**src/rtl/pll_lock_monitor.sv**
```systemverilog
// pll_lock_monitor: sequences PLL reset, deglitches lock, holds off and releases the system reset
module pll_lock_monitor #(
  parameter int unsigned RST_CYCLES     = 16,
  parameter int unsigned DEGLITCH       = 4,
  parameter int unsigned HOLDOFF_CYCLES = 1024,
  parameter int unsigned LOCK_TIMEOUT   = 65536
) (
  input  logic       input_clk_25MHz,
  input  logic       reset_n,
  input  logic       locked,
  input  logic       clear_count,
  output logic       pll_rst,
  output logic       sys_rst_n,
  output logic       ready,
  output logic [7:0] lock_loss_count,
  output logic       timeout_err,
  output logic [1:0] state
);
  typedef enum logic [1:0] {PLLRST, WAIT, HOLD, RUN} state_t;
  localparam int unsigned DW = $clog2(DEGLITCH + 1);
  localparam logic [DW-1:0] DG_LAST   = DW'(DEGLITCH - 1);
  localparam logic [31:0]   RST_LAST  = 32'(RST_CYCLES - 1);
  localparam logic [31:0]   HOLD_LAST = 32'(HOLDOFF_CYCLES - 1);
  localparam logic [31:0]   TMO_LAST  = 32'(LOCK_TIMEOUT - 1);
  state_t cur, nxt;
  logic [1:0] sync_ff;
  logic sync_lock, stable_lock, loss, tmo;
  logic [DW-1:0] run_cnt;
  logic [31:0] cnt;
  assign sync_lock = sync_ff[1];
  assign state = cur;
  // two-flop synchronizer for the asynchronous lock input
  always_ff @(posedge input_clk_25MHz or negedge reset_n)
    if (!reset_n) sync_ff <= '0;
    else sync_ff <= {sync_ff[0], locked};
  // lock is stable after DEGLITCH consecutive high samples; any low sample restarts the run
  always_ff @(posedge input_clk_25MHz or negedge reset_n)
    if (!reset_n) begin
      run_cnt <= '0;
      stable_lock <= 1'b0;
    end else if (!sync_lock) begin
      run_cnt <= '0;
      stable_lock <= 1'b0;
    end else if (run_cnt == DG_LAST) stable_lock <= 1'b1;
    else run_cnt <= run_cnt + 1'b1;
  // next-state decode; the timer counts edges since entering the current state
  always_comb begin
    nxt = cur;
    loss = 1'b0;
    tmo = 1'b0;
    case (cur)
      PLLRST: nxt = (cnt == RST_LAST) ? WAIT : PLLRST;
      WAIT: begin
        nxt = stable_lock ? HOLD : (cnt == TMO_LAST) ? PLLRST : WAIT;
        tmo = !stable_lock && cnt == TMO_LAST;
      end
      HOLD: nxt = !sync_lock ? WAIT : (cnt == HOLD_LAST) ? RUN : HOLD;
      RUN: begin
        nxt = sync_lock ? RUN : PLLRST;
        loss = !sync_lock;
      end
      default: nxt = PLLRST;
    endcase
  end
  // state, timer and registered outputs decoded from the next state
  always_ff @(posedge input_clk_25MHz or negedge reset_n)
    if (!reset_n) begin
      cur <= PLLRST;
      cnt <= '0;
      pll_rst <= 1'b1;
      sys_rst_n <= 1'b0;
      ready <= 1'b0;
      lock_loss_count <= '0;
      timeout_err <= 1'b0;
    end else begin
      cur <= nxt;
      cnt <= (nxt != cur || cur == RUN) ? '0 : cnt + 32'd1;
      pll_rst <= nxt == PLLRST;
      sys_rst_n <= nxt == RUN;
      ready <= nxt == RUN;
      lock_loss_count <= clear_count ? '0 : (loss && lock_loss_count != 8'hFF) ? lock_loss_count + 8'd1 : lock_loss_count;
      timeout_err <= !clear_count && (timeout_err || tmo);
    end
endmodule

```
**config.mk**
```make
export PLATFORM = asap7
export DESIGN_NAME = pll_lock_monitor
export DESIGN_NICKNAME = d
export VERILOG_FILES = /design/src/rtl/pll_lock_monitor.sv
export SDC_FILE = /design/constraint.sdc
export NUM_CORES = 1
export LEC_CHECK = 0
export BUFFER_PORTS_ARGS = -buffer_cell BUFx2_ASAP7_75t_R
export CAP_MARGIN = 20
export CORE_MARGIN = 1
export CORE_UTILIZATION = 51
export CORNER = WC
export DETAILED_ROUTE_END_ITERATION = 8
export GPL_TIMING_DRIVEN = 1
export HOLD_SLACK_MARGIN = 2.0
export PLACE_DENSITY = 0.73
export SLEW_MARGIN = 20
export SYNTH_ARGS = -nofsm -noshare
export SYNTH_HDL_FRONTEND = slang
export SYNTH_SLANG_ARGS = --single-unit
export TNS_END_PERCENT = 100
```
**constraint.sdc**
```tcl
# times in ps, capacitances in fF
create_clock -name input_clk_25MHz -period 1240 [get_ports input_clk_25MHz]
set_input_delay 248 -clock input_clk_25MHz [delete_from_list [all_inputs] [get_ports input_clk_25MHz]]
set_output_delay 248 -clock input_clk_25MHz [all_outputs]
set_load 2 [all_outputs]
```
==> results.toml, run 1 <==
[synthesis]
avgSynthCellArea_um2 = 0.158
async_flop_share_pct = 100
yosysUniqueCellTypes = 26
synth.area.top_cells = "DFFASRHQNx1 52%, AND3x1 6.8%, NAND2x1 4.0%"
syn_area_um2 = 37.2
synthCells = 236
yosysTopAreaCell = "DFFASRHQNx1"
yosysWarningCount = 1
ys_seq_area_share_pct = 52.0
synth_ff_type = "DFFASRHQNx1"
ys_ff_latch = 51
synth.top_cell.area_share_pct = 52.0

[global_routing]
grt_use_total_pct = 6.54
grt.overflow.total = 0
first_global_vias = 2187
grt_max_degree = 33
grt_pass1_wl_um = 950

[timing]
fmax_mhz = 1590
period_minus_slack_ps = 630
clock-skew-final_ps = 10.7
slew_headroom_pct = 35.9
period_share_pct = 50.8
worstMarginPinSlew_ps = 205
final-hold-violation-count = 0
maxSlewViolCount = 0
fin_tns_setup_ps = 0
rsz0062_at_grt = "no"
setup_viol = 0

[pwr]
power_density_nw_per_um2 = 1600
ir_worst_vdd_mv = 0.450
leakage_nw = 442

[die]
start_util_pct = 52.4
rows = 31
dieArea_um2 = 111
io_pins = 18
fp.dieW_um = 10.5
core_area_um2 = 71.0
die_h_um = 10.5

[setup_path]
crit_type = "register to register"
r2r_cells = 6
cp.required_ps = 1325
arrival_ps = 715
worst_setup_path_start_kind = "register"
crit_path_end_kind = "register"
worstPathMaxFanout = 32

[cts]
ctsHoldBuffers = 0
cts_htree_levels = 2
clk_path_buf_depth = 2
cts_root_buffer = "BUFx2"
clk_pin_slew_worst_paths_ps = 66
cts_setup_buffers = 0
insertion_delay_ps = 85
tritoncts = "built"
cts_resized = 0
cts_buffers = 5
cts.sinks = 51

[placed_design]
hpwl_um = 401
place_congestion = 0.558
io_buffers = 17
dp.cells = 358

[routing]
wirelength_um = 554
vias = 2294
first_iter_violations = 49
drcViolationCount = 0
via_per_inst = 6.27
drtPass1Iterations = 3
routedWlPerCell_um = 1.51
drtAntennaViolNets = 0

[finish]
diodes = 0
fillers = 402
fin_nets = 307
layout_common_cells = "51 x DFFASRHQNx1, 51 x TIEHIx1, 29 x AND3x1, 24 x BUFx2, 21 x INVx1"
instances_no_fill = 366
syn_to_final_growth_pct = 14.2
drive_gt1_share_pct = 23.4

[run_status]
status = "completed"

[run]
cap_viol_max_count = 0

[hold_path]
hp-class = "register to register"
whs_path_depth = 1
==> worst paths after layout <==
check	end	start	slack [ps]
setup / recovery	cnt[19]	cnt[0]	610
hold / removal	sync_ff[1]	sync_ff[0]	68
setup reg to reg	cnt[19]	cnt[0]	610
hold reg to reg	sync_ff[1]	sync_ff[0]	68
max in group asynchronous	pll_rst	reset_n	843
min in group asynchronous	cnt[26]	reset_n	182
==> layer usage <==
metal  wire (um)  vias up  track usage (%)
M1             -      882                -
M2           224     1310             15.0
M3           281       82             13.2
M4            32       20             1.86
M5            15        0             1.82
M6             0        0                0
M7             0        -                0
==> cell families (layout without fill, tap and decap cells) <==
logic type             Yosys count  count (layout)  share of synthesized area (%)
other                            1              51                          0.118
AND/OR/NAND/NOR                117             117                           30.0
flip-flops                      51              51                           52.0
AO/OA/AOI/OAI                   26              26                           8.11
buffers and inverters           29              47                           4.66
XOR/XNOR                        12              12                           5.17
==> critical path, cell delays in order (launching register included) <==
cell and delay (ps):
DFFASRHQNx1 129, OR5x1 111, OR5x1 113, OR2x2 57, OR2x2 43, AO22x2 105
AND2x4 63
==> area by class of cell <==
type	count	area, um^2	share of cell area (%)
Clock buffer	8	0.787	1.85
Inverter	21	0.919	2.16
Multi-Input combinational cell	155	16.1	37.9
Sequential cell	51	19.3	45.5
Tap cell	62	1.81	4.26
Tie cell	51	2.23	5.25
Timing Repair Buffer	18	1.31	3.09
==> stage by stage <==
stage / hold WS (ps) / power (mW) / utilization [%] / worst slack, ps / instance area [um^2]
final: 67.6 / 0.0681 / 59.9 / 610 / 42.5
after global routing: 69.4 / 0.0707 / 59.9 / 591 / 42.5
after CTS: 66.6 / 0.0684 / 59.9 / 613 / 42.5
after detailed placement: 68.7 / 0.0496 / 58.8 / 624 / 41.7
after global placement: 69.2 / 0.0493 / 58.8 / 633 / 41.7
after floorplan: 67.2 / 0.0496 / - / 669 / 39.4
==> cells in the mapped netlist, types with 8 or more instances <==
cell type,count
AND2x2,8
OR3x1,15
OR2x2,12
NAND2x1,17
AND2x4,9
XOR2x2,9
INVx1,21
OAI21x1,9
OR4x1,9
DFFASRHQNx1,51
AND3x1,29
==> state kept, by name (all words and copies together), names as in the netlist <==
signal / cells
stable_lock: 1
state: 2
lock_loss_count: 8
pll_rst: 1
sync_ff: 2
ready: 1
run_cnt: 3
cnt: 32
timeout_err: 1
==> power breakdown <==
group,switching (mW),leakage (nW),internal [mW]
Clock,0.0112,12.3,0.00810
Combinational,0.0105,333,0.00760
Sequential,0.00343,96.6,0.0268
Note: power is estimated with default switching activity, not from simulation.
==> run 2, diff against run 1 <==
clock period = 590 ps   (was 1240 ps; I/O delays follow)
==> run 2 against run 1 <==
Compared with the run above: total power grew 110%; die area did not move; sequential share of layout area fell by 0.57 points; maximum frequency up 9.4%; clock power rose by 84%; sequential power grew 100%; global-route usage up 0.15 points; count of clock-buffer cells in the layout fell by 3; combinational power is 140% higher; via count grew 3.4%; flip-flop and latch count unchanged.
==> results.toml, run 2 (synthesis results as in run 1) <==
[finish]
drive_gt1_share_pct = 25.2
largest_register_ffs = 32
fin_area_um2 = 43.0
syn_to_final_growth_pct = 15.6
layout_common_cells = "51 x DFFASRHQNx1, 51 x TIEHIx1, 30 x BUFx2, 29 x AND3x1, 21 x INVx1"
fin_util_pct = 60.6
regMostFlops = "cnt"
fin_nets = 316
reg.largest.list = "cnt: 32 flops, lock_loss_count: 8 flops, run_cnt: 3 flops"
diodes = 0
instances_no_fill = 375

[die]
start_util_pct = 52.4
dieArea_um2 = 111
fp.dieW_um = 10.5
core_area_um2 = 71.0
rows = 31
die_h_um = 10.5
io_pins = 18

[pwr]
ir_worst_vdd_mv = 0.849
leakage_nw = 450
p_total_uw = 142
power_density_nw_per_um2 = 3290

[timing]
final-hold-violation-count = 0
period_share_pct = 97.5
slew_headroom_pct = 41.6
worstMarginPinSlew_ps = 187
setup_viol = 0
fin_tns_setup_ps = 0
worst_slack_ps = 14.5
period_minus_slack_ps = 576
timing.hold.ws_ps = 16.3
rsz0062_at_grt = "no"
maxSlewViolCount = 0
fmax_mhz = 1740
clock-skew-final_ps = 12.3

[routing]
drtAntennaViolNets = 0
wirelength_um = 589
vias = 2372
first_iter_violations = 51
via_per_inst = 6.33
drtPass1Iterations = 3
drcViolationCount = 0
routedWlPerCell_um = 1.57

[cts]
clk_path_buf_depth = 2
cts.sinks = 51
cts_setup_buffers = 0
cts_buffers = 5
ctsHoldBuffers = 0
cts_resized = 0
tritoncts = "built"
cts_htree_levels = 2
clk_pin_slew_worst_paths_ps = 77
insertion_delay_ps = 91
cts_root_buffer = "BUFx2"

[global_routing]
grt_pass1_wl_um = 970
first_global_vias = 2221
grt_use_total_pct = 6.69
grt.overflow.total = 0
grt_max_degree = 33

[setup_path]
critical_path.max_stage_delay_ps = 123
crit_type = "register to register"
critPathTopFamily = "simple AND/OR/NAND/NOR gates"
arrival_ps = 640
worst_path_max_delay_cell = "DFFASRHQNx1"
crit_buf_inv = 0
worstPathMaxFanout = 8
cp.required_ps = 655
worst_setup_path_start_kind = "register"
cp_cell_sequence = "OR5x1, OR5x1, OR3x1, OR3x1, XOR2x2, AND2x4"
crit_path_end_kind = "register"

[run]
cap_viol_max_count = 0

[placed_design]
hpwl_um = 415
io_buffers = 17
dp.cells = 366
postPlaceCellArea_um2 = 42.3
place_ws_ps = 13.8
place_congestion = 0.546

[run_status]
status = "completed"

[hold_path]
hp-class = "input port to register"
run 2: metal layers:
layer | vias up | track usage [%] | routed length [um] | share of wire [%]
M7 | - | 0 | 0 | 0
M6 | 0 | 0 | 0 | 0
M5 | 0 | 1.71 | 16 | 2.7
M4 | 19 | 2.15 | 47 | 8.0
M3 | 110 | 13.4 | 296 | 50
M2 | 1340 | 15.5 | 228 | 39
M1 | 903 | - | - | -
run 2: layout make-up:
type / instances / area [um^2]
Clock buffer: 5 / 0.365
Clock inverter: 3 / 0.233
Fill cell: 402 / 27.9
Inverter: 21 / 0.919
Multi-Input combinational cell: 156 / 16.2
Sequential cell: 51 / 19.3
Tap cell: 62 / 1.81
Tie cell: 51 / 2.23
Timing Repair Buffer: 26 / 1.91
run 2: worst reg2reg max path: cells and delay by family, from the launching register on:
family / cells / stage delay [ps]
XOR/XNOR: 1 / 58
flip-flops: 1 / 123
AND/OR/NAND/NOR: 5 / 368
run 2: worst paths after layout:
check / cells past startpoint / to / from / slack (ps)
max in group asynchronous: 2 / lock_loss_count[1] / reset_n / 391
min in group asynchronous: 1 / cnt[26] / reset_n / 44
worst min-delay path: 1 / sync_ff[0] / locked / 16
worst min register to register: 1 / sync_ff[1] / sync_ff[0] / 69
worst max register to register: 6 / cnt[28] / cnt[2] / 14
worst max-delay path: 6 / cnt[28] / cnt[2] / 14
run 2: power breakdown:
group          switching [mW]  total (mW)  internal [mW]
logic                  0.0258      0.0443         0.0182
clock network          0.0266      0.0356        0.00894
registers             0.00532      0.0618         0.0563
==> run 3, diff against run 2 <==
==> constraint.sdc (replaced) <==
# times in ps, capacitances in fF
create_clock -name input_clk_25MHz -period 590 [get_ports input_clk_25MHz]
set_input_delay 59 -clock input_clk_25MHz [delete_from_list [all_inputs] [get_ports input_clk_25MHz]]
set_output_delay 59 -clock input_clk_25MHz [all_outputs]
set_load 2 [all_outputs]
==> run 3 against run 2 <==
Compared with the run above: clock skew down 1.8 ps; register-to-register slack better by 7 ps; core utilization up 0.80 points; clock power up 9.6%; critical path depth unchanged; flip-flop and latch count unchanged; critical path type unchanged; sequential power about the same; maximum frequency up 1.3%; final area up 1.3%; wire length up 0.85%; cell count up 1.6%; critical endpoint unchanged; global-route usage up 0.096 points.
==> results.toml, run 3 (synthesis results as in run 1) <==
[timing]
worstMarginPinSlew_ps = 178
setup_viol = 0
clock-skew-final_ps = 10.5
final-hold-violation-count = 0
fin_tns_setup_ps = 0
rsz0062_at_grt = "no"
fmax_mhz = 1760
period_minus_slack_ps = 568
slew_headroom_pct = 44.4
worst_slack_ps = 21.6
timing.hold.ws_ps = 7.95
period_share_pct = 96.3
maxSlewViolCount = 0

[setup_path]
worstPathMaxFanout = 8
crit_path_end_kind = "register"
arrival_ps = 631
cp_cell_sequence = "OR5x1, OR5x1, OR3x1, OR3x1, XOR2x2, AND2x4"
endpoint = "cnt[28]"
timing.rr.start = "cnt[2]"
worst_setup_path_start_kind = "register"
critPathTopFamily = "simple AND/OR/NAND/NOR gates"
cp.required_ps = 653
crit_cells = 6
crit_type = "register to register"
worst_path_max_delay_cell = "DFFASRHQNx1"
startpoint = "cnt[2]"
r2r_cells = 6
rr_endpoint = "cnt[28]"
crit_buf_inv = 0
r2r_slack_ps = 22
critical_path.max_stage_delay_ps = 121

[finish]
reg.largest.list = "cnt: 32 flops, lock_loss_count: 8 flops, run_cnt: 3 flops"
diodes = 0
largest_register_ffs = 32
syn_to_final_growth_pct = 17.2
fin_util_pct = 61.4
regMostFlops = "cnt"
layout_common_cells = "51 x DFFASRHQNx1, 51 x TIEHIx1, 36 x BUFx2, 29 x AND3x1, 21 x INVx1"
fin_nets = 322
drive_gt1_share_pct = 26.6

[die]
fp.dieW_um = 10.5
dieArea_um2 = 111
io_pins = 18
start_util_pct = 52.4
core_area_um2 = 71.0
rows = 31
die_h_um = 10.5

[pwr]
pwr-share-seq_pct = 42.4
p_int_uw = 88.0
p_clk_share_pct = 26.8
leakage_nw = 459
power_density_nw_per_um2 = 3340
ir_worst_vdd_mv = 1.47
switching_share_pct = 39.3
power_frac_comb_pct = 30.8
p_sw_uw = 57.2

[placed_design]
place_ws_ps = 12.9
hpwl_um = 427
io_buffers = 17
place_congestion = 0.546

[global_routing]
grt_pass1_wl_um = 986
grt_use_total_pct = 6.79
grt.overflow.total = 0
grt_max_degree = 33
first_global_vias = 2235

[cts]
cts.sinks = 51
cts_setup_buffers = 0
cts_root_buffer = "BUFx2"
insertion_delay_ps = 87
cts_buffers = 5
tritoncts = "built"
clk_pin_slew_worst_paths_ps = 73
cts_htree_levels = 2
cts_resized = 0
clk_path_buf_depth = 2

[run]
cap_viol_max_count = 0

[routing]
wirelength_um = 594
routedWlPerCell_um = 1.56
first_iter_violations = 37
drtPass1Iterations = 3
drcViolationCount = 0
vias = 2396
drtAntennaViolNets = 0
via_per_inst = 6.29

[run_status]
status = "completed"

[hold_path]
hp-class = "input port to asynchronous set/reset pin"
==> run 3: cell types whose count changed in the layout (fill, tap and decap cells not counted) <==
cell   change
BUFx2      +6
INVx3      -2
BUFx8      +1
INVx5      +1
==> run 3: layout make-up <==
type                       instances  area, um^2
multi-input combinational        156        16.2
fill                             406        27.4
inverter                          21       0.919
timing repair buffer              32        2.35
sequential                        51        19.3
tap                               62        1.81
clock buffer                       6       0.539
clock inverter                     2       0.190
tie                               51        2.23
==> run 3: worst min path at each step <==
stage                 endpoint  cells past startpoint
finish                 cnt[26]                      2
detailed placement  sync_ff[0]                      1
global route           cnt[26]                      2
floorplan              pll_rst                      0
CTS                 sync_ff[0]                      3
global placement    sync_ff[0]                      1
==> run 3: power by group through the flow <==
stage | clock network, mW | registers, mW | logic [mW]
5_1_grt | 0.0419 | 0.0623 | 0.0476
3_3_place_gp | 0 | 0.0633 | 0.0423
2_1_floorplan | 0 | 0.0623 | 0.0414
3_5_place_dp | 0 | 0.0634 | 0.0428
6_report | 0.0390 | 0.0617 | 0.0449
4_1_cts | 0.0394 | 0.0617 | 0.0434
==> run 3: what timing repair did <==
action,in CTS,in global routing
cloned,0,1
pin swaps,1,1
endpoints found under the hold margin,28,1
endpoints found under the setup margin,3,15
hold buffers,5,1
==> run 3: per-layer routing <==
| metal | vias up | GRT usage (%) | wire length (um) |
|---|---|---|---|
| M2 | 1345 | 15.9 | 227 |
| M5 | 0 | 1.33 | 12 |
| M4 | 19 | 1.79 | 49 |
| M7 | - | 0 | 0 |
| M6 | 0 | 0 | 0 |
| M1 | 915 | - | - |
| M3 | 117 | 14.0 | 304 |
==> run 3: per-stage QoR <==
| stage | total power [mW] | cells | cell area (um^2) |
|---|---|---|---|
| after floorplan | 0.104 | 286 | 39.4 |
| after global placement | 0.106 | 366 | 42.3 |
| after detailed placement | 0.106 | 366 | 42.3 |
| after CTS | 0.145 | 379 | 43.4 |
| after global routing | 0.152 | 381 | 43.6 |
| final | 0.146 | 381 | 43.6 |
